### src/rtl/draw_ctrl.sv
`default_nettype none
// ============================================================================
// Module   : draw_ctrl
// Desc     : DXYN draw sequencer: reads Vx/Vy, issues one draw-engine request,
//            then writes the collision flag to VF. Define DRAW_CTRL_CLIP_EN for
//            bottom-edge clipping of the row count.
// Revision : 1.0  initial release
// ============================================================================
module draw_ctrl (
    input  logic        clk,
    input  logic        rst,
    input  logic        req,
    input  logic [15:0] opcode,
    input  logic [15:0] I,
    output logic        ack,
    output logic        err,
    output logic [3:0]  reg_raddr,
    input  logic [7:0]  reg_rdata,
    output logic        reg_we,
    output logic [3:0]  reg_waddr,
    output logic [7:0]  reg_wdata,
    output logic        draw_en,
    output logic [15:0] draw_I,
    output logic [10:0] draw_start_pix,
    output logic [3:0]  draw_nibbles,
    input  logic        draw_busy,
    input  logic        draw_col
);

    typedef enum logic [2:0] {
        IDLE      = 3'd0,
        RD_X      = 3'd1,
        RD_Y      = 3'd2,
        WAIT_IDLE = 3'd3,
        ISSUE     = 3'd4,
        WAIT_DONE = 3'd5,
        WR_VF     = 3'd6
    } state_t;

    state_t      state;
    state_t      state_nx;

    logic [7:0]  op_q;
    logic [15:0] base_q;
    logic [5:0]  x_q;
    logic [4:0]  y_q;
    logic        col_acc;
    logic        first_q;

    logic [3:0]  raddr_nx;
    logic [3:0]  waddr_nx;
    logic [7:0]  wdata_nx;
    logic [3:0]  nib_nx;
    logic        ack_nx;
    logic        err_nx;
    logic        we_nx;
    logic        en_nx;

    // Only the low six bits of a register select a pixel position.
    logic        unused_rdata;
    assign unused_rdata = &{1'b0, reg_rdata[7:6]};

`ifdef DRAW_CTRL_CLIP_EN
    logic [5:0]  rows_left;
    assign rows_left = 6'd32 - {1'b0, y_q};

    // y + N > 32 is the same test as N > 32 - y, and avoids a wider adder.
    always_comb begin
        nib_nx = op_q[3:0];
        if ((op_q[3:0] != 4'd0) && ({2'b00, op_q[3:0]} > rows_left)) begin
            nib_nx = rows_left[3:0];
        end
    end
`else
    assign nib_nx = op_q[3:0];
`endif

    always_ff @(posedge clk or posedge rst) begin
        if (rst) begin
            state <= IDLE;
        end else begin
            state <= state_nx;
        end
    end

    always_comb begin
        state_nx = state;
        raddr_nx = reg_raddr;
        waddr_nx = 4'h0;
        wdata_nx = 8'h00;
        ack_nx   = 1'b0;
        err_nx   = 1'b0;
        we_nx    = 1'b0;
        en_nx    = 1'b0;
        case (state)
            IDLE: begin
                if (req) begin
                    if (opcode[15:12] == 4'hD) begin
                        raddr_nx = opcode[11:8];
                        state_nx = RD_X;
                    end else begin
                        ack_nx = 1'b1;
                        err_nx = 1'b1;
                    end
                end
            end
            RD_X: begin
                raddr_nx = op_q[7:4];
                state_nx = RD_Y;
            end
            RD_Y: begin
                state_nx = WAIT_IDLE;
            end
            WAIT_IDLE: begin
                if (!draw_busy) begin
                    en_nx    = 1'b1;
                    state_nx = ISSUE;
                end
            end
            ISSUE: begin
                state_nx = WAIT_DONE;
            end
            WAIT_DONE: begin
                // The engine may not have raised busy yet in the first cycle.
                if (!first_q && !draw_busy) begin
                    we_nx    = 1'b1;
                    waddr_nx = 4'hF;
                    wdata_nx = {7'b0, col_acc | draw_col};
                    ack_nx   = 1'b1;
                    state_nx = WR_VF;
                end
            end
            WR_VF: begin
                state_nx = IDLE;
            end
            default: begin
                state_nx = IDLE;
            end
        endcase
    end

    always_ff @(posedge clk or posedge rst) begin
        if (rst) begin
            op_q           <= 8'h00;
            base_q         <= 16'h0000;
            x_q            <= 6'd0;
            y_q            <= 5'd0;
            col_acc        <= 1'b0;
            first_q        <= 1'b0;
            reg_raddr      <= 4'h0;
            reg_we         <= 1'b0;
            reg_waddr      <= 4'h0;
            reg_wdata      <= 8'h00;
            ack            <= 1'b0;
            err            <= 1'b0;
            draw_en        <= 1'b0;
            draw_I         <= 16'h0000;
            draw_start_pix <= 11'd0;
            draw_nibbles   <= 4'h0;
        end else begin
            reg_raddr <= raddr_nx;
            reg_we    <= we_nx;
            reg_waddr <= waddr_nx;
            reg_wdata <= wdata_nx;
            ack       <= ack_nx;
            err       <= err_nx;
            draw_en   <= en_nx;
            if ((state == IDLE) && req) begin
                op_q   <= opcode[7:0];
                base_q <= I;
            end
            if (state == RD_X) begin
                x_q <= reg_rdata[5:0];
            end
            if (state == RD_Y) begin
                y_q <= reg_rdata[4:0];
            end
            if (en_nx) begin
                draw_I         <= base_q;
                draw_start_pix <= {y_q, x_q};
                draw_nibbles   <= nib_nx;
            end
            if (state == ISSUE) begin
                col_acc <= 1'b0;
                first_q <= 1'b1;
            end else if (state == WAIT_DONE) begin
                col_acc <= col_acc | draw_col;
                first_q <= 1'b0;
            end
        end
    end

endmodule
`default_nettype wire

### config.mk
export PLATFORM = asap7
export DESIGN_NAME = draw_ctrl
export DESIGN_NICKNAME = d
export VERILOG_FILES = /design/src/rtl/draw_ctrl.sv
export SDC_FILE = /design/constraint.sdc
export NUM_CORES = 1
export LEC_CHECK = 0
export BUFFER_PORTS_ARGS = -buffer_cell BUFx2_ASAP7_75t_R
export CAP_MARGIN = 30
export CORE_ASPECT_RATIO = 1.75
export CORE_MARGIN = 1.5
export CORE_UTILIZATION = 55
export CORNER = TC
export DETAILED_ROUTE_END_ITERATION = 12
export GPL_TIMING_DRIVEN = 0
export PLACE_DENSITY = 0.85
export RECOVER_POWER = 50
export SYNTH_ARGS = -nofsm -noshare
export SYNTH_HDL_FRONTEND = slang
export SYNTH_SLANG_ARGS = --single-unit
### constraint.sdc
# times in ps, capacitances in fF
create_clock -name clk -period 635 [get_ports clk]
set_clock_uncertainty 10 [all_clocks]
set_input_delay 190.5 -clock clk [delete_from_list [all_inputs] [get_ports clk]]
set_output_delay 190.5 -clock clk [all_outputs]
set_load 0.5 [all_outputs]
==> results.txt, run 1 <==
----------------------------------------------------
[STA]
  Fin crit share ... around 60%
  Min cycle time layout ... 382.1 ps
  Endpoints failing setup ... 0
  Accumulated negative setup slack ... 0 ps
  Max Transition Viols Final ... 0
  Final hold viol count ... 0
  F_max ... 2.617 GHz
  Worst relative slew slack ... around 65%
  Worst Tran Pin Value ... between 100 and 150 ps
  Unrepaired setup endpoints after global routing ... false

[Drt]
  Routed wl M4 ... 88 microns
  Routed WL per cell ... 1.649 microns
  DRC Markers ... 0
  Residual antenna-violating net count after detailed routing ... 0
  Count of routing violations after the opening detailed-route iteration ... 26
  Wl on M2 ... 342 microns
  DRT Wirelength ... 1.011 mm
  Number of vias in the routed layout ... around 3400
  Detail-routed via count per cell ... roughly 5.6
  Drt pass-1 iters ... 3
  Detail Route M3 WL ... slightly above 500 microns

[Power and ir drop]
  Cell Pwr Density ... roughly 10000 mW/mm^2
  Overall Power ... 682.7 uW
  Leak pwr ... 45.52 nW
  Worst VDD drop ... 2.081 mV

[Finish]
  Total Nets Final ... 559
  Fillers ... 477
  Multi-input gate area ... 16.52 sq um
  Fraction of layout cells with a size suffix above 1 ... 40.46%
  Area growth from synthesis to layout ... 28.55%
  Sequential cell area in the final layout ... a little over 30 sq um
  Antenna fix cells ... 0
  Final instance area ... 66.70 sq um
  Finished Layout Cells ... between 600 and 700
  Final cell utilization of the core ... 72.10%

[Floorplan]
  Number of core rows ... 47
  Area inside the core boundary ... 92.51 sq um
  Boundary Pins ... 96
  Die Area ... roughly 160 sq um
  Width of the chip ... 10.34 microns
  Die boundary height ... 15.85 microns
  Initial standard-cell utilization of the core ... between 50 and 60%

[CTS]
  # resized after CTS ... 0
  Worst-Skew Late Latency ... 63 ps
  Total clock sinks ... 80
  Max H-tree Level ... 3
  Hold-fix buffers, CTS ... 0
  Clk Tree Root Cell ... BUFx4_ASAP7_75t_R
  Num CTS Buffers ... 9
  Clock-pin slew on the worst setup and hold paths ... 24 ps
  TritonCTS clock tree ... done
  Postcts setup bufs ... 0
  Clock buffer depth ... 2

[Critical path]
  Max incr delay on CP ... 58 ps
  CP Cell Sequence ... INVx1 -> BUFx2 -> BUFx2
  Largest driver fanout on the critical path ... 5
  Worst Setup Start Kind ... flop
  CP max-delay cell ... DFFASRHQNx1_ASAP7_75t_R
  Crit end category ... output port
  Setup CP Type ... reg2out
  Data required time of the critical path ... 435 ps
  Start point of the critical path ... reg_waddr[2]
  Arrival @ worst endpoint ... ~180 ps
  Cell with the most instances on the worst path ... BUFx2_ASAP7_75t_R
  Startpoint of the worst-slack reg-to-reg timing path ... state[2]

[Yosys]
  Synth area leaders ... DFFASRHQNx1_ASAP7_75t_R 58%, OA21x2_ASAP7_75t_R 13%, NAND2x1_ASAP7_75t_R 12%
  Combined area of all synthesized cells ... 51.89 sq um
  Gate Count Post-Synth ... 329
  Post-synthesis async set-or-reset flop share ... 100.0%
  Sequential share of the synthesized area ... slightly below 60%
  Most common library cells after synthesis ... 80 x DFFASRHQNx1_ASAP7_75t_R, 71 x NAND2x1_ASAP7_75t_R, 68 x OA21x2_ASAP7_75t_R, 48 x INVx1_ASAP7_75t_R, 14 x BUFx2_ASAP7_75t_R
  Most used flip-flop cell after synthesis ... DFFASRHQNx1_ASAP7_75t_R
  Distinct cell type count of the synthesized netlist ... 28
  Top-area cell type share of the netlist area ... 58.44%
  Most frequently used cell type in the post-synthesis netlist ... DFFASRHQNx1_ASAP7_75t_R
  Cell type with the highest aggregate area in the netlist ... DFFASRHQNx1_ASAP7_75t_R
  Flip-flop and latch count after synthesis ... 80
  Post-Syn Area per Cell ... 0.1577 sq um
  Ys Warns ... 1

[Placement]
  Detail Placement HPWL ... 800.4 microns
  Area after detailed placement ... 65.48 sq um
  Number of port buffers ... 86
  Number of cells after detailed placement ... 597
  Routability congestion estimate ... 0.5578

[Worst hold path]
  Min-Delay Path Class ... reg2reg
  Critical hold path startpoint ... col_acc

[GRT]
  Gr ovfl total ... 0
  Pin count of the biggest net entering global routing ... 26
  Vias in the first global route ... 3413
  Gr usage total ... 7.740%
  Wire length of the first global-routing pass ... around 1.6 mm

[Flow run]
  Max-cap violation count ... 0

[Status]
  Outcome ... completed

----------------------------------------------------
power breakdown:
| group | leakage, nW | switching (mW) | internal (mW) |
|---|---|---|---|
| registers | 14.9 | 0.0465 | 0.255 |
| logic | 28.1 | 0.121 | 0.157 |
| clock network | 2.45 | 0.0513 | 0.0513 |
critical path: cells and delay by family (launching register included):
| kind | cells | cell delay, ps |
|---|---|---|
| DFF | 1 | 58 |
| buffers and inverters | 3 | 61 |
path summary, 6_finish.rpt:
kind | to | slack, ps | cells past startpoint
min | col_acc | 50 | 1
min in group asynchronous | y_q[2] | 138 | 2
max in group asynchronous | op_q[0] | 301 | 4
min reg2reg | col_acc | 50 | 1
max | reg_waddr[3] | 253 | 3
max reg2reg | base_q[2] | 347 | 5
kinds of logic after synthesis:
family / share of synthesized area (%)
buf+inv: 9.525
other cells: 0.1686
compound gates: 16.02
flops: 58.44
simple gates: 15.85
state kept, by name (all words and copies together), names as in the netlist:
signal / count
ack: 1
base_q: 16
col_acc: 1
draw_I: 16
draw_en: 1
draw_nibbles: 4
draw_start_pix: 11
err: 1
first_q: 1
op_q: 8
reg_raddr: 4
reg_waddr: 1
reg_wdata: 1
state: 3
x_q: 6
y_q: 5
layer usage:
layer,vias up,share of wire [%],track usage (%)
M1,1303,-,-
M2,1844,34,15.11
M3,241,51,16.38
M4,59,8.7,2.763
M5,0,6.5,3.621
M6,0,0,0
M7,-,0,0
area by class of cell:
type,instances,share of cell area (%)
sequential,80,45.46
inverter,51,3.410
clock buffer,13,2.514
tap,94,4.109
multi-input combinational,171,24.76
tie,87,5.705
timing repair buffer,89,9.727
clock inverter,3,0.3716
buffer,25,3.934
metrics by stage:
step	setup slack (ps)	hold WS, ps
after CTS	250.5	49.98
after floorplan	225.7	47.81
after global placement	161.1	49.88
after global routing	245.9	51.27
after detailed placement	253.5	50.45
final	252.9	49.65
cell usage in the layout, fill, tap and decap left out, drive strengths merged:
cell / n
AND2: 5
AND4: 2
OA211: 3
AO221: 1
OR4: 1
AND3: 5
DFFASRHQN: 80
AO21: 1
AO32: 1
AOI21: 1
AND5: 1
OA21: 68
OR2: 2
TIEHI: 80
OR3: 4
NAND2: 71
AOI22: 1
NOR2: 2
AOI221: 2
BUF: 127
INV: 54
TIELO: 7
Note: power is estimated with default switching activity, not from simulation.
==> run 2, diff against run 1 <==
--- a/config.mk
+++ b/config.mk
@@ -9,11 +9,11 @@
 export CAP_MARGIN = 30
 export CORE_ASPECT_RATIO = 1.75
 export CORE_MARGIN = 1.5
-export CORE_UTILIZATION = 55
+export CORE_UTILIZATION = 49
 export CORNER = TC
 export DETAILED_ROUTE_END_ITERATION = 12
 export GPL_TIMING_DRIVEN = 0
-export PLACE_DENSITY = 0.85
+export PLACE_DENSITY = 0.81
 export RECOVER_POWER = 50
 export SYNTH_ARGS = -nofsm -noshare
 export SYNTH_HDL_FRONTEND = slang
==> constraint.sdc (replaced) <==
# times in ps, capacitances in fF
create_clock -name clk -period 330 [get_ports clk]
set_clock_uncertainty 10 [all_clocks]
set_input_delay 99 -clock clk [delete_from_list [all_inputs] [get_ports clk]]
set_output_delay 99 -clock clk [all_outputs]
set_load 0.5 [all_outputs]
==> results.txt, run 2 (same netlist as run 1, synthesis figures left out) <==
----------------------------------------------------
[Finish]
  Area growth from synthesis to layout ... 28.27%
  Registers with the most flip-flops ... base_q x16, draw_I x16, draw_start_pix x11
  Fillers ... 540
  Final cell utilization of the core ... 65.15%
  Total Nets Final ... 558
  Antenna fix cells ... 0
  Most common cell after layout, fill and taps aside ... BUFx2_ASAP7_75t_R
  Finished Layout Cells ... between 600 and 700
  Fraction of layout cells with a size suffix above 1 ... 40.35%
  Leading cell types in the layout, fill and taps excluded ... 106 x BUFx2_ASAP7_75t_R, 80 x DFFASRHQNx1_ASAP7_75t_R, 80 x TIEHIx1_ASAP7_75t_R

[STA]
  Min cycle time layout ... 290.8 ps
  Worst Tran Pin Value ... 161.8 ps
  Endpoints failing setup ... 0
  Worst path setup slack after routing ... 39.24 ps
  Worst relative slew slack ... roughly half
  Worst slack on hold paths ... 46.01 ps
  Max Transition Viols Final ... 0
  F_max ... 3.439 GHz
  Final hold viol count ... 0
  Fin crit share ... 88.11%
  Unrepaired setup endpoints after global routing ... false

[Flow run]
  Max-cap violation count ... 0

[Drt]
  Detail-routed via count per cell ... 5.485
  Count of routing violations after the opening detailed-route iteration ... 69
  Residual antenna-violating net count after detailed routing ... 0
  DRT Wirelength ... 1.001 mm
  Number of vias in the routed layout ... 3379
  Routed WL per cell ... 1.625 microns
  DRC Markers ... 0
  Drt pass-1 iters ... 2

[CTS]
  Num CTS Buffers ... 9
  Max H-tree Level ... 3
  Postcts setup bufs ... 0
  Total clock sinks ... 80
  Worst-Skew Late Latency ... 63 ps
  # resized after CTS ... 0
  Clk Tree Root Cell ... BUFx4_ASAP7_75t_R
  Hold-fix buffers, CTS ... 0
  Clock buffer depth ... 2
  TritonCTS clock tree ... done
  Clock-pin slew on the worst setup and hold paths ... between 20 and 25 ps

[GRT]
  Vias in the first global route ... roughly 3300
  Wire length of the first global-routing pass ... roughly 1.6 mm
  Pin count of the biggest net entering global routing ... 34
  Gr usage total ... ~7.1%
  Gr ovfl total ... 0

[Placement]
  Detail Placement HPWL ... 804.7 microns
  Number of cells after detailed placement ... 600
  Routability congestion estimate ... 0.5889
  Post-place setup slack ... about 42 ps
  Number of port buffers ... 86

[Power and ir drop]
  Leak pwr ... 45.08 nW
  Switching part of the total power ... 32.03%
  Internal power consumption ... 880.6 uW
  Worst VDD drop ... about 4 mV
  Cell Pwr Density ... ~19000 mW/mm^2
  Sequential group share of total power ... 44.7%
  Proportion of power drawn by combinational gates ... 41.3%
  Psw ... between 400 and 500 uW
  Relative contribution of the clock network to total power ... 13.9%

[Floorplan]
  Die Area ... between 150 and 200 sq um
  Width of the chip ... 10.78 microns
  Initial standard-cell utilization of the core ... between 50% and 60%
  Die boundary height ... approximately 17 microns
  Boundary Pins ... 96
  Number of core rows ... 49
  Area inside the core boundary ... 102.2 sq um

[Critical path]
  Largest driver fanout on the critical path ... 5
  Setup CP Type ... reg2out
  Data required time of the critical path ... 221 ps
  Arrival @ worst endpoint ... around 180 ps
  Crit end category ... output port
  Worst Setup Start Kind ... flop

[Worst hold path]
  Min-Delay Path Class ... in2reg

[Status]
  Outcome ... completed

----------------------------------------------------
[run 2: cell types whose count changed in the layout (fill, tap and decap cells not counted), sizes merged]
cell,previous run,this run
INV,54,53
[run 2: power groups by stage]
stage                     Clock [mW]  Combinational, mW  Sequential, mW
after detailed placement           0              0.541           0.589
after CTS                      0.182              0.543           0.581
after global placement             0              0.529           0.588
final                          0.180              0.536           0.580
after floorplan                    0              0.420           0.578
after global routing           0.191              0.565           0.587
[run 2: stage by stage]
step	power (mW)	instance area, sq um	setup TNS (ps)
floorplan	0.9984	55.61	0
global placement	1.117	64.74	-3786
detailed placement	1.130	65.39	0
CTS	1.306	67.13	0
global route	1.343	66.56	0
finish	1.296	66.56	0
[run 2: layout make-up]
cell class / instances / area, sq um / area share, %
Buffer: 25 / 2.624 / 3.943
Clock buffer: 14 / 1.589 / 2.388
Clock inverter: 2 / 0.1458 / 0.2191
Inverter: 51 / 2.274 / 3.417
Multi-Input combinational cell: 171 / 16.52 / 24.82
Sequential cell: 80 / 30.33 / 45.56
Tap cell: 98 / 2.858 / 4.294
Tie cell: 87 / 3.805 / 5.717
Timing Repair Buffer: 88 / 6.415 / 9.639
[run 2: final timing paths]
kind | startpoint | depth (start not counted) | endpoint | slack (ps)
worst max-delay path | reg_waddr[2] | 3 | reg_waddr[0] | 39
worst min-delay path | opcode[0] | 2 | op_q[0] | 46
worst max register to register | state[2] | 5 | base_q[3] | 42
worst min register to register | col_acc | 1 | col_acc | 52
max in group asynchronous | rst | 3 | y_q[4] | 109
min in group asynchronous | rst | 2 | draw_I[12] | 59
[run 2: worst max-delay path, cell delays in order, from the launching register on]
cell	delay, ps
DFFASRHQNx1_ASAP7_75t_R	58
INVx1_ASAP7_75t_R	21
BUFx2_ASAP7_75t_R	23
BUFx2_ASAP7_75t_R	17
[run 2: metal layers]
layer	track usage, %	up-vias	wire length, microns
M6	0	0	0
M3	15.22	211	526
M2	13.28	1806	318
M5	3.345	0	63
M4	2.796	61	92
M7	0	-	0
M1	-	1301	-
==> run 3, diff against run 2 <==
--- a/config.mk
+++ b/config.mk
@@ -9,11 +9,11 @@
 export CAP_MARGIN = 30
 export CORE_ASPECT_RATIO = 1.75
 export CORE_MARGIN = 1.5
-export CORE_UTILIZATION = 49
+export CORE_UTILIZATION = 34
 export CORNER = TC
 export DETAILED_ROUTE_END_ITERATION = 12
 export GPL_TIMING_DRIVEN = 0
-export PLACE_DENSITY = 0.81
+export PLACE_DENSITY = 0.59
 export RECOVER_POWER = 50
 export SYNTH_ARGS = -nofsm -noshare
 export SYNTH_HDL_FRONTEND = slang
==> constraint.sdc (replaced) <==
# times in ps, capacitances in fF
create_clock -name clk -period 295 [get_ports clk]
set_clock_uncertainty 10 [all_clocks]
set_input_delay 88.5 -clock clk [delete_from_list [all_inputs] [get_ports clk]]
set_output_delay 88.5 -clock clk [all_outputs]
set_load 0.5 [all_outputs]
==> results.txt, run 3 (same netlist as run 1, synthesis figures left out) <==
----------------------------------------------------
[Status]
  Outcome ... completed

[Critical path]
  Crit end category ... output port
  Worst-case reg-to-reg path depth ... 5
  Data required time of the critical path ... 197 ps
  Max incr delay on CP ... a little under 60 ps
  Worst reg-to-reg setup slack ... approximately 15 ps
  CP max-delay cell ... DFFASRHQNx1_ASAP7_75t_R
  Largest driver fanout on the critical path ... 5
  Arrival @ worst endpoint ... 184 ps
  R2r endpoint ... base_q[0]
  Startpoint of the worst-slack reg-to-reg timing path ... state[2]
  Setup CP Type ... reg2out
  Cell with the most instances on the worst path ... BUFx2_ASAP7_75t_R
  Worst Setup Start Kind ... flop
  CP Cell Sequence ... INVx1 -> BUFx2 -> BUFx2

[Worst hold path]
  Critical hold path startpoint ... I[10]
  Worst hold endpoint ... base_q[10]
  Cell count of the worst hold path ... 2
  Min-Delay Path Class ... in2reg

[GRT]
  Gr usage total ... 5.633%
  Wire length of the first global-routing pass ... 1.683 mm
  Vias in the first global route ... 3358
  Pin count of the biggest net entering global routing ... 33
  Gr ovfl total ... 0

[Floorplan]
  Width of the chip ... 12.34 microns
  Area inside the core boundary ... 150.5 sq um
  Boundary Pins ... 96
  Number of core rows ... 60
  Initial standard-cell utilization of the core ... 34.49%
  Die Area ... 238.6 sq um
  Die boundary height ... 19.34 microns

[Power and ir drop]
  Internal power consumption ... 957.1 uW
  Overall Power ... 1.435 mW
  Worst VDD drop ... 4.652 mV
  Proportion of power drawn by combinational gates ... 42.0%
  Relative contribution of the clock network to total power ... 13.0%
  Sequential group share of total power ... 45.0%
  Leak pwr ... roughly 45 nW
  Psw ... 477.7 uW
  Switching part of the total power ... 33.30%
  Cell Pwr Density ... 21400 mW/mm^2

[CTS]
  Total clock sinks ... 80
  Max H-tree Level ... 3
  Hold-fix buffers, CTS ... 0
  Num CTS Buffers ... 9
  Clock-pin slew on the worst setup and hold paths ... 27 ps
  # resized after CTS ... 0
  Worst-Skew Late Latency ... 64 ps
  Postcts setup bufs ... 0
  Clk Tree Root Cell ... BUFx4_ASAP7_75t_R
  TritonCTS clock tree ... done
  Clock buffer depth ... 2

[STA]
  Worst slack on hold paths ... 32.43 ps
  Worst path setup slack after routing ... 12.47 ps
  Min cycle time layout ... 282.5 ps
  Endpoints failing setup ... 0
  Worst relative slew slack ... 37.18%
  Accumulated negative setup slack ... 0 ps
  Fin crit share ... a little over nine tenths
  Final hold viol count ... 0
  Max Transition Viols Final ... 0
  F_max ... 3.539 GHz
  Worst Tran Pin Value ... around 200 ps
  Unrepaired setup endpoints after global routing ... false

[Drt]
  Routed WL per cell ... 1.666 microns
  Count of routing violations after the opening detailed-route iteration ... 49
  Number of vias in the routed layout ... 3378
  DRC Markers ... 0
  Residual antenna-violating net count after detailed routing ... 0
  DRT Wirelength ... between 1 and 1.5 mm
  Drt pass-1 iters ... 3
  Detail-routed via count per cell ... 5.295

[Flow run]
  Max-cap violation count ... 0

[Finish]
  Final instance area ... around 67 sq um
  Sequential cell area in the final layout ... 30.33 sq um
  Total Nets Final ... 558
  Antenna fix cells ... 0
  Multi-input gate area ... 16.53 sq um
  Most common cell after layout, fill and taps aside ... BUFx2_ASAP7_75t_R
  Fillers ... 813
  Registers with the most flip-flops ... base_q x16, draw_I x16, draw_start_pix x11
  Fraction of layout cells with a size suffix above 1 ... between 40% and 50%
  Area growth from synthesis to layout ... 29.19%
  Leading cell types in the layout, fill and taps excluded ... 103 x BUFx2_ASAP7_75t_R, 80 x DFFASRHQNx1_ASAP7_75t_R, 80 x TIEHIx1_ASAP7_75t_R

[Placement]
  Number of port buffers ... between 80 and 90
  Post-place setup slack ... 15.52 ps
  Area after detailed placement ... ~66 sq um
  Detail Placement HPWL ... 846.2 microns
  Routability congestion estimate ... about 0.52

----------------------------------------------------
-- run 3: changes by cell type in the layout (fill, tap and decap cells not counted), sizes merged --
cell / before / now
BUF: 127 / 123
INV: 53 / 57
-- run 3: final cells by class --
class	instances	area share (%)
clock buffer	10	1.479
inverter	51	3.393
timing repair buffer	88	9.569
buffer	25	3.958
multi-input combinational	171	24.66
tap	120	5.220
clock inverter	6	0.8047
sequential	80	45.24
tie	87	5.676
-- run 3: how the worst max path moves through the flow --
stage	slack (ps)	cells past startpoint	from	to
after floorplan	44	6	state[0]	draw_I[0]
after global placement	16	7	draw_busy	draw_I[4]
after detailed placement	16	7	draw_busy	draw_nibbles[3]
after CTS	9	3	reg_waddr[2]	reg_waddr[1]
after global routing	2	3	reg_waddr[2]	reg_waddr[1]
final	12	3	reg_waddr[2]	reg_waddr[1]
-- run 3: power groups by stage --
stage	logic [mW]	clock network, mW	registers, mW
finish	0.602	0.186	0.646
global route	0.639	0.200	0.655
CTS	0.612	0.191	0.648
detailed placement	0.609	0	0.659
global placement	0.599	0	0.658
floorplan	0.470	0	0.646
-- run 3: per-layer routing --
metal | track usage (%) | vias up | routed length [microns]
M7 | 0 | - | 0
M2 | 10.93 | 1833 | 372
M1 | - | 1301 | -
M4 | 1.648 | 60 | 75
M5 | 2.755 | 0 | 67
M6 | 0 | 0 | 0
M3 | 12.13 | 184 | 547
-- run 3: worst max-delay path, delay by kind of cell (launching register included) --
family	cells	cell delay (ps)
buffers and inverters	3	62
flip-flops	1	58
-- run 3: metrics by stage --
| stage | std cells | utilization, % |
|---|---|---|
| floorplan | 414 | - |
| global placement | 620 | 43.46 |
| detailed placement | 622 | 43.89 |
| CTS | 638 | 44.90 |
| global route | 638 | 44.55 |
| finish | 638 | 44.55 |
